===== src/rtl/apb_cmd_master_if.sv =====
// rtl/apb_cmd_master_if.sv - signal bundle between a command source, apb_cmd_master and an APB slave
//
// master modport : the apb_cmd_master view (takes commands, drives APB, returns responses)
// slave modport  : the surrounding environment view (issues commands, answers APB, consumes responses)
// Signals: cmd_valid/cmd_ready/cmd_write/cmd_addr/cmd_wdata, rsp_valid/rsp_ready/rsp_rdata/rsp_err,
//          apb_psel/apb_penable/apb_pwrite/apb_paddr/apb_pwdata/apb_prdata/apb_pready/apb_pslverr, busy
interface apb_cmd_master_if #(
    parameter int ADDR_W = 20,
    parameter int DATA_W = 8
);
    logic              cmd_valid;
    logic              cmd_ready;
    logic              cmd_write;
    logic [ADDR_W-1:0] cmd_addr;
    logic [DATA_W-1:0] cmd_wdata;

    logic              rsp_valid;
    logic              rsp_ready;
    logic [DATA_W-1:0] rsp_rdata;
    logic              rsp_err;

    logic              apb_psel;
    logic              apb_penable;
    logic              apb_pwrite;
    logic [ADDR_W-1:0] apb_paddr;
    logic [DATA_W-1:0] apb_pwdata;
    logic [DATA_W-1:0] apb_prdata;
    logic              apb_pready;
    logic              apb_pslverr;

    logic              busy;

    modport master (
        input  cmd_valid, cmd_write, cmd_addr, cmd_wdata,
        output cmd_ready,
        output rsp_valid, rsp_rdata, rsp_err,
        input  rsp_ready,
        output apb_psel, apb_penable, apb_pwrite, apb_paddr, apb_pwdata,
        input  apb_prdata, apb_pready, apb_pslverr,
        output busy
    );

    modport slave (
        output cmd_valid, cmd_write, cmd_addr, cmd_wdata,
        input  cmd_ready,
        input  rsp_valid, rsp_rdata, rsp_err,
        output rsp_ready,
        input  apb_psel, apb_penable, apb_pwrite, apb_paddr, apb_pwdata,
        output apb_prdata, apb_pready, apb_pslverr,
        input  busy
    );
endinterface


===== src/rtl/apb_cmd_master.sv =====
// rtl/apb_cmd_master.sv - command-driven APB initiator with command FIFO and response port
//
// Ports:
//   apb_pclk : clock, rising edge
//   rst      : synchronous reset, active-high
//   bus      : apb_cmd_master_if.master (command in, response out, APB master side, busy)
// Optional feature: define APB_MASTER_TIMEOUT_EN to add the TIMEOUT parameter and abort
// ACCESS phases that wait TIMEOUT cycles without pready.
module apb_cmd_master #(
    parameter int ADDR_W     = 20,
    parameter int DATA_W     = 8,
    parameter int FIFO_DEPTH = 4
`ifdef APB_MASTER_TIMEOUT_EN
    ,
    parameter int TIMEOUT    = 255
`endif
) (
    input logic              apb_pclk,
    input logic              rst,
    apb_cmd_master_if.master bus
);
    localparam int PTR_W = (FIFO_DEPTH > 2) ? $clog2(FIFO_DEPTH) : 1;
    localparam logic [PTR_W:0] FULL_CNT = (PTR_W+1)'(FIFO_DEPTH);

    typedef struct packed {
        logic              write;
        logic [ADDR_W-1:0] addr;
        logic [DATA_W-1:0] wdata;
    } cmd_t;

    typedef enum logic [1:0] {
        IDLE   = 2'd0,
        SETUP  = 2'd1,
        ACCESS = 2'd2,
        RESP   = 2'd3
    } state_t;

    state_t state_q, state_d;

    // Command FIFO
    cmd_t             fifo_mem_q [FIFO_DEPTH];
    logic [PTR_W-1:0] wr_ptr_q, wr_ptr_d;
    logic [PTR_W-1:0] rd_ptr_q, rd_ptr_d;
    logic [PTR_W:0]   count_q, count_d;
    logic             fifo_full, fifo_empty;
    logic             push, pop;
    cmd_t             cmd_in, cmd_head;

    // Registered APB and response outputs
    logic              psel_q, psel_d;
    logic              penable_q, penable_d;
    logic              pwrite_q, pwrite_d;
    logic [ADDR_W-1:0] paddr_q, paddr_d;
    logic [DATA_W-1:0] pwdata_q, pwdata_d;
    logic              rsp_valid_q, rsp_valid_d;
    logic [DATA_W-1:0] rsp_rdata_q, rsp_rdata_d;
    logic              rsp_err_q, rsp_err_d;

`ifdef APB_MASTER_TIMEOUT_EN
    localparam logic [15:0] TIMEOUT_LAST = 16'(TIMEOUT - 1);
    logic [15:0] wait_cnt_q, wait_cnt_d;
`endif

    assign fifo_full  = (count_q == FULL_CNT);
    assign fifo_empty = (count_q == '0);
    assign push       = bus.cmd_valid && !fifo_full;
    assign cmd_in     = '{write: bus.cmd_write, addr: bus.cmd_addr, wdata: bus.cmd_wdata};
    assign cmd_head   = fifo_mem_q[rd_ptr_q];

    always_comb begin
        wr_ptr_d = wr_ptr_q;
        rd_ptr_d = rd_ptr_q;
        count_d  = count_q;
        if (push) begin
            wr_ptr_d = wr_ptr_q + PTR_W'(1);
        end
        if (pop) begin
            rd_ptr_d = rd_ptr_q + PTR_W'(1);
        end
        unique case ({push, pop})
            2'b10:   count_d = count_q + (PTR_W+1)'(1);
            2'b01:   count_d = count_q - (PTR_W+1)'(1);
            default: count_d = count_q;
        endcase
    end

    // Next-state and output logic
    always_comb begin
        state_d     = state_q;
        pop         = 1'b0;
        psel_d      = psel_q;
        penable_d   = penable_q;
        pwrite_d    = pwrite_q;
        paddr_d     = paddr_q;
        pwdata_d    = pwdata_q;
        rsp_valid_d = rsp_valid_q;
        rsp_rdata_d = rsp_rdata_q;
        rsp_err_d   = rsp_err_q;
`ifdef APB_MASTER_TIMEOUT_EN
        wait_cnt_d  = wait_cnt_q;
`endif
        unique case (state_q)
            IDLE: begin
                if (!fifo_empty) begin
                    pop       = 1'b1;
                    psel_d    = 1'b1;
                    penable_d = 1'b0;
                    pwrite_d  = cmd_head.write;
                    paddr_d   = cmd_head.addr;
                    pwdata_d  = cmd_head.wdata;
                    state_d   = SETUP;
                end
            end
            SETUP: begin
                penable_d = 1'b1;
                state_d   = ACCESS;
`ifdef APB_MASTER_TIMEOUT_EN
                wait_cnt_d = '0;
`endif
            end
            ACCESS: begin
                // pready wins over a timeout landing in the same cycle
                if (bus.apb_pready) begin
                    psel_d      = 1'b0;
                    penable_d   = 1'b0;
                    rsp_valid_d = 1'b1;
                    rsp_rdata_d = pwrite_q ? '0 : bus.apb_prdata;
                    rsp_err_d   = bus.apb_pslverr;
                    state_d     = RESP;
                end
`ifdef APB_MASTER_TIMEOUT_EN
                else if (wait_cnt_q == TIMEOUT_LAST) begin
                    // This wait cycle brings the count to TIMEOUT: abort
                    psel_d      = 1'b0;
                    penable_d   = 1'b0;
                    rsp_valid_d = 1'b1;
                    rsp_rdata_d = '0;
                    rsp_err_d   = 1'b1;
                    state_d     = RESP;
                end else begin
                    wait_cnt_d = wait_cnt_q + 16'd1;
                end
`endif
            end
            RESP: begin
                if (bus.rsp_ready) begin
                    rsp_valid_d = 1'b0;
                    state_d     = IDLE;
                end
            end
            default: state_d = IDLE;
        endcase
    end

    always_ff @(posedge apb_pclk) begin
        if (rst) begin
            state_q <= IDLE;
        end else begin
            state_q <= state_d;
        end
    end

    always_ff @(posedge apb_pclk) begin
        if (rst) begin
            wr_ptr_q    <= '0;
            rd_ptr_q    <= '0;
            count_q     <= '0;
            psel_q      <= 1'b0;
            penable_q   <= 1'b0;
            pwrite_q    <= 1'b0;
            paddr_q     <= '0;
            pwdata_q    <= '0;
            rsp_valid_q <= 1'b0;
            rsp_rdata_q <= '0;
            rsp_err_q   <= 1'b0;
`ifdef APB_MASTER_TIMEOUT_EN
            wait_cnt_q  <= '0;
`endif
        end else begin
            wr_ptr_q    <= wr_ptr_d;
            rd_ptr_q    <= rd_ptr_d;
            count_q     <= count_d;
            psel_q      <= psel_d;
            penable_q   <= penable_d;
            pwrite_q    <= pwrite_d;
            paddr_q     <= paddr_d;
            pwdata_q    <= pwdata_d;
            rsp_valid_q <= rsp_valid_d;
            rsp_rdata_q <= rsp_rdata_d;
            rsp_err_q   <= rsp_err_d;
`ifdef APB_MASTER_TIMEOUT_EN
            wait_cnt_q  <= wait_cnt_d;
`endif
        end
    end

    // Storage needs no reset; the pointers define what is valid
    always_ff @(posedge apb_pclk) begin
        if (push) begin
            fifo_mem_q[wr_ptr_q] <= cmd_in;
        end
    end

    assign bus.cmd_ready   = !fifo_full;
    assign bus.apb_psel    = psel_q;
    assign bus.apb_penable = penable_q;
    assign bus.apb_pwrite  = pwrite_q;
    assign bus.apb_paddr   = paddr_q;
    assign bus.apb_pwdata  = pwdata_q;
    assign bus.rsp_valid   = rsp_valid_q;
    assign bus.rsp_rdata   = rsp_rdata_q;
    assign bus.rsp_err     = rsp_err_q;
    assign bus.busy        = !fifo_empty || (state_q != IDLE);
endmodule


===== src/flat_wrapper.sv =====
// flat-port wrapper written by rule: the top's interface ports become plain ports
module apb_cmd_master_flat 
#(
    parameter int ADDR_W     = 20,
    parameter int DATA_W     = 8,
    parameter int FIFO_DEPTH = 4

)
  (apb_pclk, rst, bus_cmd_valid, bus_cmd_write, bus_cmd_addr, bus_cmd_wdata, bus_cmd_ready, bus_rsp_valid, bus_rsp_rdata, bus_rsp_err, bus_rsp_ready, bus_apb_psel, bus_apb_penable, bus_apb_pwrite, bus_apb_paddr, bus_apb_pwdata, bus_apb_prdata, bus_apb_pready, bus_apb_pslverr, bus_busy);
  apb_cmd_master_if #(.ADDR_W(ADDR_W), .DATA_W(DATA_W)) bus_i ();
  input logic apb_pclk;
  input logic rst;
  input wire logic [$bits(bus_i.cmd_valid)-1:0] bus_cmd_valid;
  input wire logic [$bits(bus_i.cmd_write)-1:0] bus_cmd_write;
  input wire logic [$bits(bus_i.cmd_addr)-1:0] bus_cmd_addr;
  input wire logic [$bits(bus_i.cmd_wdata)-1:0] bus_cmd_wdata;
  output wire logic [$bits(bus_i.cmd_ready)-1:0] bus_cmd_ready;
  output wire logic [$bits(bus_i.rsp_valid)-1:0] bus_rsp_valid;
  output wire logic [$bits(bus_i.rsp_rdata)-1:0] bus_rsp_rdata;
  output wire logic [$bits(bus_i.rsp_err)-1:0] bus_rsp_err;
  input wire logic [$bits(bus_i.rsp_ready)-1:0] bus_rsp_ready;
  output wire logic [$bits(bus_i.apb_psel)-1:0] bus_apb_psel;
  output wire logic [$bits(bus_i.apb_penable)-1:0] bus_apb_penable;
  output wire logic [$bits(bus_i.apb_pwrite)-1:0] bus_apb_pwrite;
  output wire logic [$bits(bus_i.apb_paddr)-1:0] bus_apb_paddr;
  output wire logic [$bits(bus_i.apb_pwdata)-1:0] bus_apb_pwdata;
  input wire logic [$bits(bus_i.apb_prdata)-1:0] bus_apb_prdata;
  input wire logic [$bits(bus_i.apb_pready)-1:0] bus_apb_pready;
  input wire logic [$bits(bus_i.apb_pslverr)-1:0] bus_apb_pslverr;
  output wire logic [$bits(bus_i.busy)-1:0] bus_busy;
  assign bus_i.cmd_valid = bus_cmd_valid;
  assign bus_i.cmd_write = bus_cmd_write;
  assign bus_i.cmd_addr = bus_cmd_addr;
  assign bus_i.cmd_wdata = bus_cmd_wdata;
  assign bus_cmd_ready = bus_i.cmd_ready;
  assign bus_rsp_valid = bus_i.rsp_valid;
  assign bus_rsp_rdata = bus_i.rsp_rdata;
  assign bus_rsp_err = bus_i.rsp_err;
  assign bus_i.rsp_ready = bus_rsp_ready;
  assign bus_apb_psel = bus_i.apb_psel;
  assign bus_apb_penable = bus_i.apb_penable;
  assign bus_apb_pwrite = bus_i.apb_pwrite;
  assign bus_apb_paddr = bus_i.apb_paddr;
  assign bus_apb_pwdata = bus_i.apb_pwdata;
  assign bus_i.apb_prdata = bus_apb_prdata;
  assign bus_i.apb_pready = bus_apb_pready;
  assign bus_i.apb_pslverr = bus_apb_pslverr;
  assign bus_busy = bus_i.busy;
  apb_cmd_master #(.ADDR_W(ADDR_W), .DATA_W(DATA_W), .FIFO_DEPTH(FIFO_DEPTH)) u_core (.apb_pclk(apb_pclk), .rst(rst), .bus(bus_i));
endmodule

===== config.mk =====
export PLATFORM = ihp-sg13g2
export DESIGN_NAME = apb_cmd_master_flat
export DESIGN_NICKNAME = d
export VERILOG_FILES = /design/src/rtl/apb_cmd_master_if.sv /design/src/rtl/apb_cmd_master.sv /design/src/flat_wrapper.sv
export SDC_FILE = /design/constraint.sdc
export NUM_CORES = 1
export LEC_CHECK = 0
export BUFFER_PORTS_ARGS = -buffer_cell sg13g2_buf_4
export CAP_MARGIN = 20
export CORE_ASPECT_RATIO = 0.6
export CORE_UTILIZATION = 55
export CTS_CLUSTER_SIZE = 5
export DETAILED_ROUTE_END_ITERATION = 10
export PLACE_DENSITY = 0.77
export REMOVE_ABC_BUFFERS = 1
export SYNTH_ARGS = -nofsm -noshare
export SYNTH_HDL_FRONTEND = slang
export SYNTH_SLANG_ARGS = --single-unit

===== constraint.sdc =====
create_clock -name apb_pclk -period 2.3 [get_ports apb_pclk]
set_clock_uncertainty 0.15 [all_clocks]
set_input_delay 0.575 -clock apb_pclk [delete_from_list [all_inputs] [get_ports apb_pclk]]
set_output_delay 0.575 -clock apb_pclk [all_outputs]
set_load 0.05 [all_outputs]

==> run_results.csv, run 1 <==
group,metric,value,unit
status,status,"finished with violations",
status,failed_checks,"max-fanout violations",
worst_setup_path,cp_slowest_cell,"dfrbpq_1",
logic_synthesis,synth-compound-area-share,4.85,%
floorplanning,die_w,236,microns
drt,drt_iter0_markers,153,
worst_setup_path,r2r_cells,5,
sta,grt_setup_unrepaired,"false",
logic_synthesis,synthesis.area,13300,sq um
drt,dr_wl_metal3,9880,microns
sta,tightest_slew,0.355,ns
worst_setup_path,crit_end,"bus_busy",
clocking,clk_latency,0.37,ns
worst_setup_path,cp_data_arrival_time,1.15,ns
worst_hold_path,hp-class,"reg2reg",
floorplanning,num_tap_cells,0,
worst_setup_path,crit_path_start,"u_core.state_q[1]",
logic_synthesis,yosys-mux-area-fraction,24.6,%
floorplanning,dieHeight,155,microns
drt,drc,0,
floorplanning,ios,86,
clocking,h-tree-depth,5,
worst_setup_path,path_max_fanout,7,
sta,slew_headroom,85.8,%
clocking,cts_sinks,166,
job,drv_cap,0,
worst_setup_path,critPathLaunchType,"flip-flop",
global_routing,overflow,0,
global_routing,grt_pass1_wl,35300,microns
floorplanning,start_util,56.6,%
worst_setup_path,crit-reg2reg-launch,"u_core.count_q[0]",
logic_synthesis,ys.flop_type,"dfrbpq_1",
worst_setup_path,worst_ep_required_time,1.57,ns
clocking,cts-buffers-inserted,49,
placed_design,place.gp.congestion,0.476,
drt,wire_per_inst,27.6,microns
power_and_ir_drop,max-vdd-ir-drop,9.68,mV
placed_design,port_buffers,85,
floorplanning,core,23500,sq um
sta,finalSetupTns,0,ns
placed_design,dpl.hpwl,16600,microns
logic_synthesis,yosys_warnings,1,
clocking,cts_hold_buffers,0,
drt,route.vias.total,4419,
power_and_ir_drop,leakage,541,nW
drt,wl_metal4,94,microns
global_routing,grt_max_degree,17,
drt,viasPerCell,5.52,
sta,max_freq,532,MHz
clocking,cts_tree,"done",
sta,hold_viol,0,
worst_setup_path,crit_chain,"nor2_1, buf_1, nand2b_1, buf_4",
drt,final_antenna_net_count,0,
clocking,clk_path_buf_depth,3,
floorplanning,dieArea,36600,sq um
worst_setup_path,r2r-end,"u_core.fifo_mem_q[3][8]",
worst_setup_path,endpoint_kind,"output port",
clocking,postCtsSetupBuffers,0,
cells_and_area,antenna_cells,0,
power_and_ir_drop,p_per_area,558,nW/um^2
drt,totalWireLength,22100,microns
global_routing,antenna_found_initial,0,
clocking,path_clk_slew,0.03,ns
logic_synthesis,yosys.area_share.simple,5.35,%
logic_synthesis,ys_seq_area_share,61.3,%
sta,drv_slew,0,
logic_synthesis,synth_seq_cells,166,
sta,min_period,1.88,ns
cells_and_area,drive_gt1_share,18.4,%
floorplanning,num_rows,31,
sta,timing.hold.ws,0.164,ns
logic_synthesis,synth_xor_area_share,0.328,%
sta,finalSetupViolCount,0,
worst_setup_path,critPathMaxStageDelay,0.22,ns
worst_setup_path,r2r_slack,0.72,ns
logic_synthesis,synth_comb_area_leader,"multiplexers",
clocking,post_cts_resized,0,
cells_and_area,finalNetCount,839,
logic_synthesis,synthCells,489,
clocking,cts-root-buf,"buf_8",
sta,drv_fanout,1,
drt,drtPass1Iterations,4,
power_and_ir_drop,p_total,9.54,mW
logic_synthesis,syn_area_per_cell,27.1,sq um
sta,fin_crit_sh,81.7,%
drt,wirelength_metal2,12100,microns
logic_synthesis,ys_types,30,
cells_and_area,area_delta_synth_final,28.9,%
global_routing,grt_pass1_vias,5042,
global_routing,grt_usage,8.36,%
worst_setup_path,crit_type,"reg2out",
==> layout make-up <==
cell class / instances / area (sq um)
flip-flops and latches: 166 / 8130
fillers: 941 / 6340
multi-input cells: 284 / 4660
repair buffers: 125 / 1550
clock buffers: 49 / 1500
tie cells: 166 / 1200
clock inverters: 6 / 32.7
inverters: 4 / 21.8
==> cell usage after synthesis, types with 2 or more instances <==
cell type	number	share of area, %
nand3_1	2	0.14
dfrbpq_1	166	61
xor2_1	2	0.22
buf_8	6	1.1
nor2_2	2	0.16
mux2_1	119	16
nand2b_1	2	0.14
mux4_1	29	8.3
nand2_1	8	0.44
nor2_1	14	0.77
nor2b_1	3	0.21
buf_4	11	1.2
nand3b_1	3	0.29
a21oi_1	13	0.89
and2_1	37	2.5
o21ai_1	3	0.21
inv_1	4	0.16
buf_2	12	0.82
buf_1	5	0.27
a21o_1	37	3.5
and3_1	2	0.19
==> cell usage in the layout, fill, tap and decap left out, types with 2 or more instances in the layout <==
master    Yosys  final
dfrbpq_1    166    166
tiehi         1    166
mux2_1      119    119
buf_4        11     85
and2_1       37     37
a21o_1       37     37
buf_8         6     34
buf_1         5     32
mux4_1       29     29
buf_16        0     16
nor2_1       14     14
a21oi_1      13     13
inv_1         4     10
nand2_1       8      8
buf_2        12      7
nand3b_1      3      3
o21ai_1       3      3
nor2b_1       3      3
nor2_2        2      2
nand2b_1      2      2
and3_1        2      2
xor2_1        2      2
nand3_1       2      2
==> state kept, by name (all words and copies together) (netlist names), 2 cells and up <==
name / count
u_core.bus.apb_paddr: 20
u_core.wr_ptr_q: 2
u_core.fifo_mem_q: 116
u_core.rd_ptr_q: 2
u_core.bus.apb_pwdata: 8
u_core.state_q: 2
u_core.count_q: 3
u_core.bus.rsp_rdata: 8
==> cell families after synthesis <==
| family | count (synthesis) |
|---|---|
| AOI/OAI and AO/OA | 55 |
| xor gates and xnor gates | 3 |
| buffers and inverters | 38 |
| DFF | 166 |
| muxes | 148 |
| other | 1 |
| and+or+nand+nor | 78 |
==> how the worst min path moves through the flow <==
stage	start	end	slack, ns	cells past startpoint
6_report	u_core.fifo_mem_q[1][12]	u_core.fifo_mem_q[1][12]	0.16	1
3_5_place_dp	u_core.bus.rsp_rdata[6]	u_core.bus.rsp_rdata[6]	0.15	1
2_1_floorplan	u_core.fifo_mem_q[1][0]	u_core.fifo_mem_q[1][0]	0.15	1
4_1_cts	u_core.bus.rsp_err	u_core.bus.rsp_err	0.16	2
5_1_grt	u_core.bus.rsp_rdata[0]	u_core.bus.rsp_rdata[0]	0.18	1
3_3_place_gp	u_core.bus.rsp_err	u_core.bus.rsp_err	0.15	2
==> layer usage <==
layer	share of wire (%)	track usage (%)
Metal3	45	14.0
Metal2	55	20.1
Metal4	0.43	0
Metal5	0	0
==> power by group <==
group	total, mW	switching (mW)	internal (mW)
sequential	5.20	0.287	4.91
clock	3.00	0.935	2.07
combinational	1.34	0.557	0.782
==> worst max-delay path: cells and delay by family, from the launching register on <==
| family | cells | cell delay, ns |
|---|---|---|
| buffers and inverters | 2 | 0.30 |
| flip-flops | 1 | 0.22 |
| AND/OR/NAND/NOR | 2 | 0.27 |
==> per-stage QoR <==
step	instances	util [%]	setup WS (ns)	cell area, sq um
final	800	72.9	0.421	17100
after global routing	800	72.9	0.270	17100
after CTS	800	72.9	0.396	17100
after detailed placement	745	66.4	0.379	15600
after global placement	745	66.4	0.437	15600
after floorplan	620	-	0.0235	14000
No activity file was read; power rests on OpenSTA's default activity.
==> inputs of run 2 (changes only) <==
- clock period: 2.3 -> 1.8 ns (I/O delays scaled with it)
==> run_results.csv, run 2 (synthesis gave the netlist of run 1 again) <==
group,metric,value,unit
status,status,"finished with violations",
status,failed_checks,"max-fanout violations",
sta,hold_viol,0,
clocking,clk_path_buf_depth,3,
global_routing,grt_pass1_wl,35400,microns
job,drv_cap,0,
global_routing,antenna_found_initial,0,
placed_design,place_ws,0.151,ns
sta,fin_crit_sh,94.8,%
floorplanning,dieArea,36600,sq um
cells_and_area,top_register,"u_core.fifo_mem_q",
worst_setup_path,endpoint_kind,"output port",
clocking,postCtsSetupBuffers,0,
worst_hold_path,hp-class,"in2reg",
drt,wire_per_inst,27.8,microns
sta,finalSetupTns,0,ns
global_routing,overflow,0,
clocking,post_cts_resized,0,
global_routing,grt_usage,8.36,%
drt,viasPerCell,5.56,
placed_design,place_inst,749,
clocking,path_clk_slew,0.03,ns
clocking,cts_hold_buffers,0,
sta,tightest_slew,0.352,ns
drt,totalWireLength,22300,microns
cells_and_area,area_delta_synth_final,29.3,%
sta,grt_setup_unrepaired,"false",
floorplanning,num_rows,31,
floorplanning,dieHeight,155,microns
clocking,h-tree-depth,5,
floorplanning,num_tap_cells,0,
placed_design,port_buffers,85,
drt,route.vias.total,4471,
worst_setup_path,critPathLaunchType,"flip-flop",
drt,drtPass1Iterations,4,
power_and_ir_drop,max-vdd-ir-drop,8.33,mV
sta,finalSetupViolCount,0,
sta,drv_fanout,1,
clocking,cts-root-buf,"buf_8",
global_routing,grt_max_degree,17,
drt,drc,0,
sta,max_freq,586,MHz
power_and_ir_drop,leakage,539,nW
placed_design,place.gp.congestion,0.476,
worst_setup_path,path_max_fanout,7,
power_and_ir_drop,p_per_area,711,nW/um^2
floorplanning,core,23500,sq um
worst_setup_path,r2r_slack,0.31,ns
clocking,cts-buffers-inserted,49,
cells_and_area,largest_reg_flops,116,
cells_and_area,antenna_cells,0,
power_and_ir_drop,p_total,12.2,mW
sta,slew_headroom,85.9,%
clocking,cts_tree,"done",
worst_setup_path,cp_data_arrival_time,1.11,ns
clocking,cts_sinks,166,
drt,final_antenna_net_count,0,
placed_design,dpl.hpwl,16900,microns
cells_and_area,drive_gt1_share,19.3,%
floorplanning,start_util,56.6,%
clocking,clk_latency,0.37,ns
sta,min_period,1.71,ns
drt,drt_iter0_markers,158,
cells_and_area,layout_common_cells,"dfrbpq_1, tiehi, mux2_1",
sta,worst_slack,0.0933,ns
cells_and_area,fin_cells,804,
sta,drv_slew,0,
cells_and_area,final_util,73.1,%
worst_setup_path,crit_type,"reg2out",
floorplanning,die_w,236,microns
worst_setup_path,worst_ep_required_time,1.20,ns
floorplanning,ios,86,
cells_and_area,finalNetCount,843,
global_routing,grt_pass1_vias,5019,
## run 2: cell count changes in the layout (fill, tap and decap cells not counted), sizes merged
cell and delta:
buf +4
## run 2: path summary, 6_finish.rpt
kind,from,to,depth (start not counted)
setup / recovery,u_core.count_q[0],bus_busy,3
hold / removal,rst,u_core.rd_ptr_q[1],2
setup reg to reg,u_core.count_q[0],u_core.bus.apb_pwdata[7],6
hold reg to reg,u_core.bus.rsp_rdata[0],u_core.bus.rsp_rdata[0],1
## run 2: area by class of cell
cell class,instances,area (sq um)
Multi-Input combinational cell,284,4660
Clock inverter,6,32.7
Clock buffer,49,1500
Fill cell,942,6300
Inverter,4,21.8
Sequential cell,166,8130
Tie cell,166,1200
Timing Repair Buffer,129,1600
## run 2: metal layers
layer / up-vias / share of wire, % / routed length, microns / global-route usage [%]
Metal4: 0 / 0.90 / 202 / 0.0844
Metal1: 2376 / - / - / -
Metal3: 42 / 44 / 9820 / 13.6
Metal2: 2053 / 55 / 12300 / 20.5
Metal5: - / 0 / 0 / 0
## run 2: through the flow
step	hold WS [ns]	area, sq um
after floorplan	0.149	14000
after global placement	0.147	15600
after detailed placement	0.155	15600
after CTS	0.0955	17200
after global routing	0.0926	17200
final	0.115	17200
## run 2: critical path, stage by stage (launching register included)
cell	delay, ns
dfrbpq_1	0.25
or3_1	0.25
nand2b_1	0.12
buf_4	0.12
## run 2: power breakdown
part	internal [mW]	switching [mW]
logic	0.999	0.714
clock network	2.64	1.21
registers	6.27	0.362
total	9.92	2.28
==> inputs of run 3 (changes only) <==
- CAP_MARGIN: 20 -> not set
- SETUP_SLACK_MARGIN: not set -> 0.3
==> run_results.csv, run 3 (synthesis gave the netlist of run 1 again) <==
group,metric,value,unit
status,status,"finished with violations",
status,failed_checks,"max-fanout violations",
worst_setup_path,r2r_slack,0.41,ns
floorplanning,num_rows,31,
sta,finalSetupViolCount,0,
worst_hold_path,hp-class,"in2reg",
sta,drv_slew,0,
clocking,clk_path_buf_depth,3,
worst_setup_path,worst_ep_required_time,1.20,ns
global_routing,grt_max_degree,17,
drt,wl_metal4,194,microns
floorplanning,die_w,236,microns
sta,slew_headroom,85.5,%
cells_and_area,finalNetCount,850,
drt,drt_iter0_markers,135,
clocking,clk_latency,0.37,ns
drt,drtPass1Iterations,4,
drt,wirelength_metal2,12400,microns
sta,fin_crit_sh,85.5,%
sta,min_period,1.54,ns
drt,route.vias.total,4485,
sta,grt_setup_unrepaired,"true",
placed_design,port_buffers,85,
floorplanning,dieArea,36600,sq um
sta,timing.hold.ws,0.112,ns
drt,totalWireLength,22500,microns
cells_and_area,area_delta_synth_final,30.1,%
sta,tightest_slew,0.364,ns
cells_and_area,drive_gt1_share,20.7,%
worst_setup_path,endpoint_kind,"output port",
placed_design,dpl.hpwl,16900,microns
clocking,path_clk_slew,0.03,ns
sta,worst_slack,0.261,ns
global_routing,grt_pass1_wl,35500,microns
worst_setup_path,crit_type,"reg2out",
cells_and_area,top_register,"u_core.fifo_mem_q",
global_routing,overflow,0,
floorplanning,core,23500,sq um
cells_and_area,largest_reg_flops,116,
drt,viasPerCell,5.53,
clocking,cts_sinks,166,
floorplanning,ios,86,
drt,wire_per_inst,27.7,microns
power_and_ir_drop,p_per_area,708,nW/um^2
power_and_ir_drop,leakage,536,nW
cells_and_area,nFillCells,925,
cells_and_area,layout_common_cells,"tiehi, dfrbpq_1, mux2_1",
drt,final_antenna_net_count,0,
worst_setup_path,critPathLaunchType,"flip-flop",
drt,drc,0,
clocking,cts-root-buf,"buf_8",
job,drv_cap,0,
global_routing,grt_usage,8.41,%
sta,drv_fanout,1,
clocking,h-tree-depth,5,
worst_setup_path,cp_data_arrival_time,0.94,ns
cells_and_area,mostFrequentLayoutCell,"tiehi",
global_routing,grt_pass1_vias,5053,
drt,dr_wl_metal3,9850,microns
global_routing,antenna_found_initial,0,
cells_and_area,antenna_cells,0,
clocking,cts_tree,"done",
floorplanning,start_util,56.6,%
placed_design,place_ws,0.151,ns
cells_and_area,final_util,73.6,%
power_and_ir_drop,max-vdd-ir-drop,8.13,mV
sta,finalSetupTns,0,ns
placed_design,place.gp.congestion,0.476,
worst_setup_path,path_max_fanout,2,
floorplanning,num_tap_cells,0,
sta,hold_viol,0,
clocking,cts-buffers-inserted,49,
floorplanning,dieHeight,155,microns
sta,max_freq,650,MHz
[run 3: area by class of cell]
class                      instances  area (sq um)  area share, %
inverter                           4          21.8          0.126
sequential                       166          8140           47.1
tie                              166          1200           6.98
timing repair buffer             136          1700           9.83
clock inverter                     6          32.7          0.189
multi-input combinational        284          4670           27.0
clock buffer                      49          1500           8.71
[run 3: per-stage QoR]
| stage | instance area, sq um | instances | power (mW) |
|---|---|---|---|
| CTS | 17200 | 809 | 12.3 |
| global placement | 15600 | 749 | 8.32 |
| detailed placement | 15600 | 749 | 8.38 |
| floorplan | 14000 | 620 | 7.85 |
| finish | 17300 | 811 | 12.2 |
| global route | 17300 | 811 | 12.6 |
[run 3: power breakdown]
group | internal (mW) | total [mW] | switching (mW)
logic | 1.02 | 1.74 | 0.724
registers | 6.28 | 6.63 | 0.358
clock network | 2.64 | 3.85 | 1.21
[run 3: worst max-delay path, stage by stage, from the launching register on]
cell and delay (ns):
dfrbpq_2 0.18, or3_1 0.16, nand2b_1 0.12, buf_8 0.11
[run 3: path summary, 6_finish.rpt]
kind / start / endpoint / cells past startpoint
worst max-delay path: u_core.count_q[0] / bus_busy / 3
worst min register to register: u_core.bus.rsp_rdata[4] / u_core.bus.rsp_rdata[4] / 1
worst max register to register: u_core.count_q[1] / u_core.fifo_mem_q[1][23] / 7
worst min-delay path: rst / u_core.rd_ptr_q[1] / 2
[run 3: routing by layer]
layer	share of wire [%]	GRT usage, %	vias to the layer above
Metal5	0	0	-
Metal4	0.86	0.0844	0
Metal3	44	13.7	44
Metal2	55	20.6	2051
Metal1	-	-	2390
[run 3: repair_timing]
item,in CTS,in global routing
gates resized for setup,7,10
setup buffers,5,2
hold buffers,0,0
pin swaps,1,2
endpoints found under the setup margin,2,66
